--- src/rtl/occ_search_ctrl_if.sv ---
// Request/result and Occ ROM signals of the FM-index backward-search sequencer.
// Master drives requests and ROM data; slave is the sequencer.
interface occ_search_ctrl_if #(
    parameter int MAX_LEN = 32,
    parameter int LEN_W   = 6
);
    logic                   start;
    logic [2*MAX_LEN-1:0]   query;
    logic [LEN_W-1:0]       query_len;
    logic [31:0]            c_table;
    logic                   occ_ce;
    logic [7:0]             occ_addr_1;
    logic [7:0]             occ_addr_2;
    logic [31:0]            occ_data_1;
    logic [31:0]            occ_data_2;
    logic                   busy;
    logic                   done;
    logic                   found;
    logic [7:0]             sa_k;
    logic [7:0]             sa_l;

    modport master (
        output start, query, query_len, c_table,
        output occ_data_1, occ_data_2,
        input  occ_ce, occ_addr_1, occ_addr_2,
        input  busy, done, found, sa_k, sa_l
    );

    modport slave (
        input  start, query, query_len, c_table,
        input  occ_data_1, occ_data_2,
        output occ_ce, occ_addr_1, occ_addr_2,
        output busy, done, found, sa_k, sa_l
    );
endinterface

--- src/rtl/occ_search_ctrl.sv ---
// FM-index backward search: walks the query last-to-first, narrowing [k,l]
// using two Occ ROM lookups per base.
module occ_search_ctrl #(
    parameter int REF_LEN = 256,
    parameter int MAX_LEN = 32,
    parameter int LEN_W   = 6
) (
    input  logic              clk,
    input  logic              rst,
    occ_search_ctrl_if.slave  bus
);

    typedef enum logic [1:0] {
        IDLE,
        SETUP,
        STEP,
        DONE
    } state_t;

    localparam logic [7:0] L_INIT = 8'(REF_LEN - 1);

    state_t               state;
    logic [2*MAX_LEN-1:0] query_q;
    logic [LEN_W-1:0]     len_q;
    logic [31:0]          ctab_q;
    logic [7:0]           k;
    logic [7:0]           l;
    logic [LEN_W-1:0]     idx;
    logic                 busy_q;
    logic                 done_q;
    logic                 found_q;
    logic [7:0]           sa_k_q;
    logic [7:0]           sa_l_q;

    logic [1:0]           a;
    logic [7:0]           c_a;
    logic [7:0]           ok;
    logic [7:0]           ol;
    logic [8:0]           kn;
    logic [8:0]           sl;
    logic                 hit;
    logic [7:0]           l_next;

    function automatic logic [7:0] pick(
        input logic [31:0] w,
        input logic [1:0]  s
    );
        logic [7:0] r;
        unique case (s)
            2'd0:    r = w[7:0];
            2'd1:    r = w[15:8];
            2'd2:    r = w[23:16];
            default: r = w[31:24];
        endcase
        return r;
    endfunction

    assign a   = 2'(query_q >> {idx, 1'b0});
    assign c_a = pick(ctab_q, a);
    // Occ(a,-1) is defined as zero, so port 1 is ignored while k is 0
    assign ok  = (k == 8'd0) ? 8'd0 : pick(bus.occ_data_1, a);
    assign ol  = pick(bus.occ_data_2, a);
    assign kn  = {1'b0, c_a} + {1'b0, ok};
    assign sl  = {1'b0, c_a} + {1'b0, ol};
    assign hit = kn < sl;
    assign l_next = 8'(sl - 9'd1);

    always_comb begin
        bus.occ_ce     = 1'b0;
        bus.occ_addr_1 = 8'd0;
        bus.occ_addr_2 = 8'd0;
        if (state == STEP) begin
            bus.occ_ce     = 1'b1;
            bus.occ_addr_1 = (k == 8'd0) ? 8'd0 : k - 8'd1;
            bus.occ_addr_2 = l;
        end
    end

    assign bus.busy  = busy_q;
    assign bus.done  = done_q;
    assign bus.found = found_q;
    assign bus.sa_k  = sa_k_q;
    assign bus.sa_l  = sa_l_q;

    always_ff @(posedge clk or posedge rst) begin
        if (rst) begin
            state   <= IDLE;
            query_q <= '0;
            len_q   <= '0;
            ctab_q  <= '0;
            k       <= '0;
            l       <= '0;
            idx     <= '0;
            busy_q  <= 1'b0;
            done_q  <= 1'b0;
            found_q <= 1'b0;
            sa_k_q  <= '0;
            sa_l_q  <= '0;
        end else begin
            unique case (state)
                IDLE: begin
                    if (bus.start) begin
                        query_q <= bus.query;
                        len_q   <= bus.query_len;
                        ctab_q  <= bus.c_table;
                        busy_q  <= 1'b1;
                        state   <= SETUP;
                    end
                end
                SETUP: begin
                    k   <= 8'd0;
                    l   <= L_INIT;
                    idx <= len_q - 1'b1;
                    if (len_q == '0) begin
                        found_q <= 1'b1;
                        sa_k_q  <= 8'd0;
                        sa_l_q  <= L_INIT;
                        done_q  <= 1'b1;
                        state   <= DONE;
                    end else begin
                        state <= STEP;
                    end
                end
                STEP: begin
                    if (hit) begin
                        k <= kn[7:0];
                        l <= l_next;
                        if (idx == '0) begin
                            found_q <= 1'b1;
                            sa_k_q  <= kn[7:0];
                            sa_l_q  <= l_next;
                            done_q  <= 1'b1;
                            state   <= DONE;
                        end else begin
                            idx <= idx - 1'b1;
                        end
                    end else begin
                        // empty interval: report the last non-empty one
                        found_q <= 1'b0;
                        sa_k_q  <= k;
                        sa_l_q  <= l;
                        done_q  <= 1'b1;
                        state   <= DONE;
                    end
                end
                DONE: begin
                    done_q <= 1'b0;
                    busy_q <= 1'b0;
                    state  <= IDLE;
                end
                default: state <= IDLE;
            endcase
        end
    end

endmodule

--- src/flat_wrapper.sv ---
// flat-port wrapper written by rule: the top's interface ports become plain ports
module occ_search_ctrl_flat 
#(
    parameter int REF_LEN = 256,
    parameter int MAX_LEN = 32,
    parameter int LEN_W   = 6
)
  (clk, rst, bus_start, bus_query, bus_query_len, bus_c_table, bus_occ_data_1, bus_occ_data_2, bus_occ_ce, bus_occ_addr_1, bus_occ_addr_2, bus_busy, bus_done, bus_found, bus_sa_k, bus_sa_l);
  occ_search_ctrl_if #(.MAX_LEN(MAX_LEN), .LEN_W(LEN_W)) bus_i ();
  input  logic clk;
  input  logic rst;
  input wire logic [$bits(bus_i.start)-1:0] bus_start;
  input wire logic [$bits(bus_i.query)-1:0] bus_query;
  input wire logic [$bits(bus_i.query_len)-1:0] bus_query_len;
  input wire logic [$bits(bus_i.c_table)-1:0] bus_c_table;
  input wire logic [$bits(bus_i.occ_data_1)-1:0] bus_occ_data_1;
  input wire logic [$bits(bus_i.occ_data_2)-1:0] bus_occ_data_2;
  output wire logic [$bits(bus_i.occ_ce)-1:0] bus_occ_ce;
  output wire logic [$bits(bus_i.occ_addr_1)-1:0] bus_occ_addr_1;
  output wire logic [$bits(bus_i.occ_addr_2)-1:0] bus_occ_addr_2;
  output wire logic [$bits(bus_i.busy)-1:0] bus_busy;
  output wire logic [$bits(bus_i.done)-1:0] bus_done;
  output wire logic [$bits(bus_i.found)-1:0] bus_found;
  output wire logic [$bits(bus_i.sa_k)-1:0] bus_sa_k;
  output wire logic [$bits(bus_i.sa_l)-1:0] bus_sa_l;
  assign bus_i.start = bus_start;
  assign bus_i.query = bus_query;
  assign bus_i.query_len = bus_query_len;
  assign bus_i.c_table = bus_c_table;
  assign bus_i.occ_data_1 = bus_occ_data_1;
  assign bus_i.occ_data_2 = bus_occ_data_2;
  assign bus_occ_ce = bus_i.occ_ce;
  assign bus_occ_addr_1 = bus_i.occ_addr_1;
  assign bus_occ_addr_2 = bus_i.occ_addr_2;
  assign bus_busy = bus_i.busy;
  assign bus_done = bus_i.done;
  assign bus_found = bus_i.found;
  assign bus_sa_k = bus_i.sa_k;
  assign bus_sa_l = bus_i.sa_l;
  occ_search_ctrl #(.REF_LEN(REF_LEN), .MAX_LEN(MAX_LEN), .LEN_W(LEN_W)) u_core (.clk(clk), .rst(rst), .bus(bus_i));
endmodule
--- config.mk ---
export PLATFORM = asap7
export DESIGN_NAME = occ_search_ctrl_flat
export DESIGN_NICKNAME = d
export VERILOG_FILES = /design/src/rtl/occ_search_ctrl_if.sv /design/src/rtl/occ_search_ctrl.sv /design/src/flat_wrapper.sv
export SDC_FILE = /design/constraint.sdc
export NUM_CORES = 1
export LEC_CHECK = 0
export BUFFER_PORTS_ARGS = -buffer_cell BUFx2_ASAP7_75t_R
export CELL_PAD_IN_SITES_DETAIL_PLACEMENT = 1
export CELL_PAD_IN_SITES_GLOBAL_PLACEMENT = 2
export CORE_MARGIN = 2
export CORE_UTILIZATION = 35
export CORNER = TC
export DETAILED_ROUTE_END_ITERATION = 8
export GPL_ROUTABILITY_DRIVEN = 0
export GPL_TIMING_DRIVEN = 0
export PLACE_DENSITY_LB_ADDON = 0.08
export SLEW_MARGIN = 25
export SYNTH_ARGS = -nofsm -noshare
export SYNTH_HDL_FRONTEND = slang
export SYNTH_SLANG_ARGS = --single-unit
export TNS_END_PERCENT = 100
--- constraint.sdc ---
# times in ps, capacitances in fF
create_clock -name clk -period 740 [get_ports clk]
set_input_delay 0 -clock clk [delete_from_list [all_inputs] [get_ports clk]]
set_output_delay 0 -clock clk [all_outputs]
set_load 3 [all_outputs]
==> results.md, run 1 <==
Die:
- The number of cell rows is 77.
- The floorplan step defined a core boundary enclosing 436 um^2.
- 205 I/O pins were placed.
- The overall die width is about 25 um.
- In this run the vertical extent of the chip is approximately 25 um.
- The die covers 628 um^2.
- The effective utilization at floorplan is between 30% and 40%.

Routing:
- After detailed routing, the average wire length per cell comes to 2.75 um.
- The number of vias after detailed routing is ~15000.
- The number of remaining DRC errors is 0.
- The post-detailed-routing wire length is between 6 and 7 mm.
- In the routed layout, each cell is associated on average with a via count of 7.04.
- The remaining number of nets flagged by the antenna check after routing is 0.
- The number of optimization iterations in the first detailed-route pass is 4.
- The first-iteration detailed-routing DRC count is 352.

Clock network:
- The clock reaches the later pin of the worst-skew pair after 90 ps.
- The TritonCTS sink count is 145.
- The clock tree root driver cell is BUFx4.
- TritonCTS built the clock tree.
- After clock tree synthesis, the clock-pin slew on the worst setup and hold paths is 17 ps.
- The number of buffers on the longest clock path is 2.
- In this run the number of H-tree levels came out at 4.
- Counting the buffers created by CTS gives 17.

Setup path:
- The combined buffer and inverter count along the critical path is 6.
- The highest net fanout along the worst path is 10.
- The worst reg2reg path startpoint is u_core.idx[0].
- The reg-to-reg critical path endpoint is u_core.bus.sa_l[0].
- The peak per-stage delay on the critical path is ~60 ps.
- The end point of the critical path is u_core.bus.sa_l[0].
- The cell depth of the worst flop-to-flop path is 23.
- The kind of end point of the critical path is a register.
- The cell with the biggest individual delay on the critical path is DFFASRHQNx1.
- Broken down by cell family, the worst path's largest delay share belongs to compound AO/OA/AOI/OAI gates.
- The most critical setup path has its startpoint at u_core.idx[0].
- The data arrival time of the critical path is 859 ps.
- The cell type with the highest occurrence count on the critical path is BUFx6f.
- The worst setup path is launched from a register.
- The signal on the critical path passes through BUFx6f > BUFx12f > AND2x4 > AO21x1 > AOI221x1 > AOI211x1 > OR3x1 > BUFx6f > BUFx4f > AO211x2 > AO221x1 > BUFx3 > FAx1 > XNOR2x2 > XNOR2x2 > MAJx2 > OA211x2 > OR5x1 > OA211x2 > AO21x2 > BUFx6f > NAND2x1 > OA21x2.
- The critical path is of the reg -> reg type.
- The critical path required time is 807 ps.
- The critical path crosses 23 cells after its start point.
- The worst setup slack for register-to-register paths is -51 ps.

Logic synthesis:
- The register area share after synthesis is 35.4%.
- The number of different library cells used by synthesis comes to 43.
- Of all flip-flops after synthesis, the portion carrying an async set or reset was 100%.
- DFFASRHQNx1 takes more of the synthesized area than any other cell.
- Yosys attributes the largest share of cell area to DFFASRHQNx1 (35%), NAND2x1 (8.3%), OA21x2 (8.3%).
- For this run, the number of Yosys warnings is 1.
- The synthesized design contains between 100 and 150 register bits.
- Synthesis produced a netlist whose cell count is 1085.
- The per-instance average area after synthesis is 0.143 um^2.
- The cell area after synthesis is 155 um^2.
- The most used flip-flop cell after synthesis is DFFASRHQNx1.
- The share of synthesized area in the top cell type comes to between 30% and 40%.

STA:
- The least setup slack across all paths after layout is -51.3 ps.
- In this run the tightest slew margin relative to its limit is 50.3%.
- For the pin with the worst max-slew slack, the measured transition is 159 ps.
- Setup repair after global routing could not meet its margin everywhere.
- Timing would allow up to 1260 MHz.
- Of the available clock period, the critical path in the final layout requires 107%.
- The worst path in the final design needs a cycle of 791 ps, including I/O delays and setup.
- The tightest hold path in the finished design has a slack of 4.25 ps.
- For the final database, setup skew stands at 8.12 ps.
- The count of final max-slew check failures is 0.
- The final-report hold violation count is 0.
- The setup-violating endpoint count in the final report is 41.
- The final sum of negative setup slack is -1514 ps.

Finish:
- The leading cell type in the layout, fill and taps excluded is BUFx2.
- After the last flow step, the layout net total stands at around 2200.
- 0 antenna diodes ended up in the layout.
- The area overhead of the layout relative to synthesis is 51.1%.
- Counting the fill cells in the layout gives 3250.
- Summing all non-filler instances in the final layout gives an area of 234 um^2.
- In the layout the commonest cells are BUFx2 (759), NAND2x1 (145), DFFASRHQNx1 (145), TIEHIx1 (145), OA21x2 (126).
- Of the cells placed in the final design, the portion with a size suffix greater than 1 is 60.3%.

Placement:
- The number of buffers added on ports is around 200.
- The HPWL after detailed placement is 3.99 mm.
- Summing all placed instances gives a cell area of 183 um^2.

Status:
- The flow ran to the end, but the final reports show violations.
- The checks that failed: negative setup slack.

GRT:
- The total routing usage reported by global routing is 10.2%.
- The maximum number of pins on one net before global-route repair is 43.
- For this run the aggregate overflow at the end of global routing stands at 0.
- The first global-routing pass estimated 7.92 mm of wire.
- The number of global-route vias before repair is 13600.

Worst hold path:
- The tightest min-delay check is of the in -> reg type.

Flow run:
- Across the run, the number of max-cap violations was 0.
[worst min path at each step]
stage	from	end	slack [ps]	cells after the start
floorplan	bus_c_table[18]	u_core.ctab_q[18]	11	1
global placement	bus_query[17]	u_core.query_q[17]	27	2
finish	bus_query[34]	u_core.query_q[34]	4	6
CTS	bus_query[44]	u_core.query_q[44]	-23	5
global route	bus_query[34]	u_core.query_q[34]	-0.7	6
detailed placement	rst	u_core.bus.sa_l[6]	25	2
[cell type report]
class | count | area (um^2) | share of cell area [%]
Sequential cell | 145 | 55.0 | 23.5
Clock buffer | 25 | 4.78 | 2.04
Multi-Input combinational cell | 787 | 91.6 | 39.1
Timing Repair Buffer | 773 | 59.0 | 25.2
Buffer | 80 | 8.65 | 3.69
Clock inverter | 7 | 1.14 | 0.485
Inverter | 73 | 3.30 | 1.41
Tie cell | 145 | 6.34 | 2.71
Tap cell | 154 | 4.49 | 1.92
[worst register-to-register path: cells and delay by family (launching register included)]
family | cells | stage delay (ps)
AND/OR/NAND/NOR | 4 | 139
flip-flops | 1 | 61
XOR/XNOR | 2 | 75
buffers and inverters | 6 | 150
adder cells (fa/ha/maj) | 2 | 62
AO/OA/AOI/OAI | 9 | 285
[flip-flops by register name, indices dropped and copies added (netlist names)]
signal / cells
u_core.bus.busy: 1
u_core.bus.done: 1
u_core.bus.found: 1
u_core.bus.sa_k: 8
u_core.bus.sa_l: 8
u_core.ctab_q: 32
u_core.idx: 6
u_core.k: 8
u_core.l: 8
u_core.len_q: 6
u_core.query_q: 64
u_core.state: 2
[synthesized netlist by cell type (19+ instances only)]
master and count:
BUFx2 59, AOI22x1 19, AND3x1 39, NOR2x1 24, OA211x2 47, AO21x1 36, OR3x1 20, INVx1 72
NAND2x1 147, AOI211x1 28, DFFASRHQNx1 145, AND2x2 51, XNOR2x2 19, AND4x1 36, AO211x2 29, AO221x1 31
OA21x2 126
[logic make-up after synthesis]
| logic type | Yosys count | synth area share, % |
|---|---|---|
| and+or+nand+nor | 353 | 20.8 |
| xor gates and xnor gates | 29 | 3.01 |
| AOI/OAI and AO/OA | 392 | 33.4 |
| other | 1 | 0.0282 |
| DFF | 145 | 35.4 |
| buffers and inverters | 153 | 6.21 |
| adders and majority gates | 12 | 1.11 |
[per-layer routing]
layer  vias up  global-route usage (%)  routed length [um]
M4         199                    3.20                 507
M3         972                    21.1                3040
M7           -                       0                   0
M6           0                       0                   0
M1        5673                       -                   -
M5           0                    3.18                 299
M2        8574                    22.4                2190
[stage by stage]
| step | worst slack (ps) | cells | util, % |
|---|---|---|---|
| 2_1_floorplan | -25.0 | 1229 | - |
| 3_3_place_gp | -172 | 1587 | 41.7 |
| 3_5_place_dp | -171 | 1590 | 42.0 |
| 4_1_cts | -64.7 | 1991 | 50.2 |
| 5_1_grt | -74.3 | 2189 | 53.8 |
| 6_report | -51.3 | 2189 | 53.8 |
[what timing repair did]
| item | CTS | global route |
|---|---|---|
| hold endpoints to repair | 166 | 94 |
| setup buffers | 33 | 24 |
| hold buffers | 333 | 173 |
| pin swaps | 26 | 36 |
| gates resized for setup | 50 | 19 |
| gates cloned | 3 | 1 |
| setup endpoints to repair | 41 | 41 |
Power of run 1 is left out: the tool's default activity adds up to more than one toggle a clock period on the data nets, which glitch-free logic cannot reach.
==> inputs of run 2 (changes only) <==
--- a/config.mk
+++ b/config.mk
@@ -5,13 +5,13 @@
 export SDC_FILE = /design/constraint.sdc
 export NUM_CORES = 1
 export LEC_CHECK = 0
-export BUFFER_PORTS_ARGS = -buffer_cell BUFx2_ASAP7_75t_R
 export CELL_PAD_IN_SITES_DETAIL_PLACEMENT = 1
 export CELL_PAD_IN_SITES_GLOBAL_PLACEMENT = 2
 export CORE_MARGIN = 2
-export CORE_UTILIZATION = 35
+export CORE_UTILIZATION = 39
 export CORNER = TC
 export DETAILED_ROUTE_END_ITERATION = 8
+export DONT_BUFFER_PORTS = 1
 export GPL_ROUTABILITY_DRIVEN = 0
 export GPL_TIMING_DRIVEN = 0
 export PLACE_DENSITY_LB_ADDON = 0.08
==> results.md, run 2 (synthesis results as in run 1) <==
GRT:
- The number of global-route vias before repair is 12700 (-6.6%).
- The maximum number of pins on one net before global-route repair is 42 (-2.3%).
- The global-route wire length before repair is 7.92 mm (about the same).
- The total routing usage reported by global routing is 11.1% (+0.84 points).
- The total overflow reported by the global router came to 0 (unchanged).

Clock network:
- The clock latency on the worst-skew pair was 92 ps (+2 ps).
- The clock buffer count from CTS is 17 (unchanged).
- TritonCTS built the clock tree.
- The TritonCTS sink count is 145 (unchanged).
- The clock tree root driver cell is BUFx4.
- The register clock-pin slew on the reported worst setup and hold paths is 17 ps (about the same).
- The H-tree depth reported by CTS is 4 (unchanged).
- The number of buffers on the longest clock path is 2 (unchanged).

Routing:
- The first-iteration detailed-routing DRC count is 364 (+3.4%).
- The post-detailed-routing wire length is 6.61 mm (+9.7%).
- The number of optimization iterations in the first detailed-route pass is 4 (unchanged).
- The per-cell routed wire length is 3.14 um (+14%).
- The post-detailed-route via-to-cell ratio was 7.66 (+8.8%).
- The number of vias after detailed routing is 16100 (+4.5%).
- The number of remaining DRC errors is 0 (unchanged).
- The remaining number of nets flagged by the antenna check after routing is 0 (unchanged).

Finish:
- The ratio of cells with drive above 1 in the final layout is 58.8% (-1.6 points).
- Leaving out fill and tap cells, the most frequent cell in the layout is BUFx2.
- The count of inserted antenna diode cells came to 0 (unchanged).
- The number of flip-flops under the largest register name is 64 (unchanged).
- The top register by number of flip-flops is u_core.query_q.
- The largest registers in the layout are u_core.query_q x64, u_core.ctab_q x32.
- In the layout the commonest cells are BUFx2 (656), DFFASRHQNx1 (145), TIEHIx1 (145).
- The number of nets at the end of the flow was 2115 (-3.6%).
- The area overhead of the layout relative to synthesis is 47.3%.

Flow run:
- The max-capacitance violation count came to 0 (unchanged).

Placement:
- The number of buffers added on ports was 0 (-100%).
- The pre-CTS setup slack came to -173 ps (-1.90 ps).
- The detailed placement HPWL is 3.80 mm (-4.9%).

Die:
- The die outline height is 23.9 um (-4.4%).
- The boundary pin count is 205 (unchanged).
- The overall die width was 23.9 um (-4.4%).
- The die outline area came to 573 um^2 (-8.7%).
- The placeable core region is 392 um^2 (-10%).
- The effective utilization at floorplan is 39.6% (+4.0 points).
- The number of cell rows is 73 (-5.2%).

Setup path:
- STA classifies the critical path endpoint as a register.
- The highest net fanout along the worst path was 8 (-2).
- The worst setup path is launched from a register.
- The data arrival time of the critical path came to 885 ps (+26 ps).
- The category of the critical setup timing path is reg -> reg.
- The worst setup slack for register-to-register paths is -65 ps (-13 ps).
- The critical path required time is 820 ps (+13 ps).

STA:
- Setup repair after global routing could not meet its margin everywhere.
- The final-report hold violation count is 0 (unchanged).
- The worst-case headroom to the max-slew limit came to 47.5% (-2.8 points).
- The portion of the clock cycle consumed by the worst path in the final layout was 109% (+1.8 points).
- The setup-violating endpoint count in the final report is 41 (unchanged).
- The largest clock skew in the final design came to 9.20 ps (+1.08 ps).
- The measured slew at the worst slew-check pin is 168 ps (+8.91 ps).
- The post-layout minimum cycle time was 805 ps (+13.4 ps).
- The least setup slack across all paths after layout was -64.7 ps (-13.4 ps).
- The count of final max-slew check failures came to 0 (unchanged).
- The maximum frequency from static timing analysis is 1240 MHz (-1.7%).
- The tightest hold margin was 4.06 ps (-0.195 ps).

Status:
- The run finished, with violations left.
- The checks that failed: negative setup slack.

Worst hold path:
- The class of the tightest hold or removal check is in -> reg.
run 2: cell types whose count changed in the layout (fill, tap and decap cells not counted), sizes merged:
cell and change:
BUF -81, INV +4, OR2 -1
run 2: final timing paths:
check	startpoint	end	cells after the start
worst max-delay path	u_core.idx[0]	u_core.bus.sa_k[1]	22
worst min-delay path	bus_query_len[2]	u_core.len_q[2]	6
worst max register to register	u_core.idx[0]	u_core.bus.sa_k[1]	22
worst min register to register	u_core.bus.found	u_core.bus.found	1
max in group asynchronous	rst	u_core.ctab_q[7]	9
min in group asynchronous	rst	u_core.bus.sa_l[4]	6
run 2: final cells by class:
type,count,area [um^2]
tie cells,145,6.34
repair buffers,697,54.0
multi-input cells,786,91.3
flip-flops and latches,145,55.0
inverters,73,3.34
plain buffers,79,8.53
clock inverters,11,1.55
clock buffers,21,4.16
well taps,146,4.26
fillers,2978,163
run 2: worst max-delay path, cell delays in order, from the launching register on:
cell         delay [ps]
DFFASRHQNx1          66
BUFx6f               29
BUFx4                36
AND2x4               21
AO21x1               23
AOI221x1             25
AOI211x1             32
OR3x1                44
BUFx6f               24
BUFx6f               19
BUFx6f               18
AO221x1              36
OA211x2              46
XOR2x2               36
OA211x2              40
OR5x1                59
XNOR2x1              28
OR5x1                49
OA211x2              43
AO21x2               34
BUFx6f               27
BUFx6f               21
AO32x1               29
run 2: stage by stage:
stage	util, %	cells	cell area (um^2)	setup TNS, ps
finish	58.3	2103	229	-2127
global route	58.3	2103	229	-2800
CTS	51.8	1768	203	-1530
detailed placement	42.8	1378	168	-6382
global placement	42.5	1375	167	-6261
floorplan	-	1229	162	-456
run 2: routing by layer:
layer  part of all wire (%)  track usage (%)  routed length [um]
M7                        0                0                   0
M6                        0                0                   0
M5                      5.4             4.22                 359
M4                       12             3.55                 767
M3                       50             22.7                3280
M2                       33             23.5                2210
run 2: timing repair:
action                     CTS  global route
resized for setup           54            18
gates cloned                 6             1
setup buffers               54            24
hold buffers               298           311
pin swaps                   35            26
setup endpoints to repair   41            41
hold endpoints to repair   212            82
Power of run 2 is left out for the same reason.
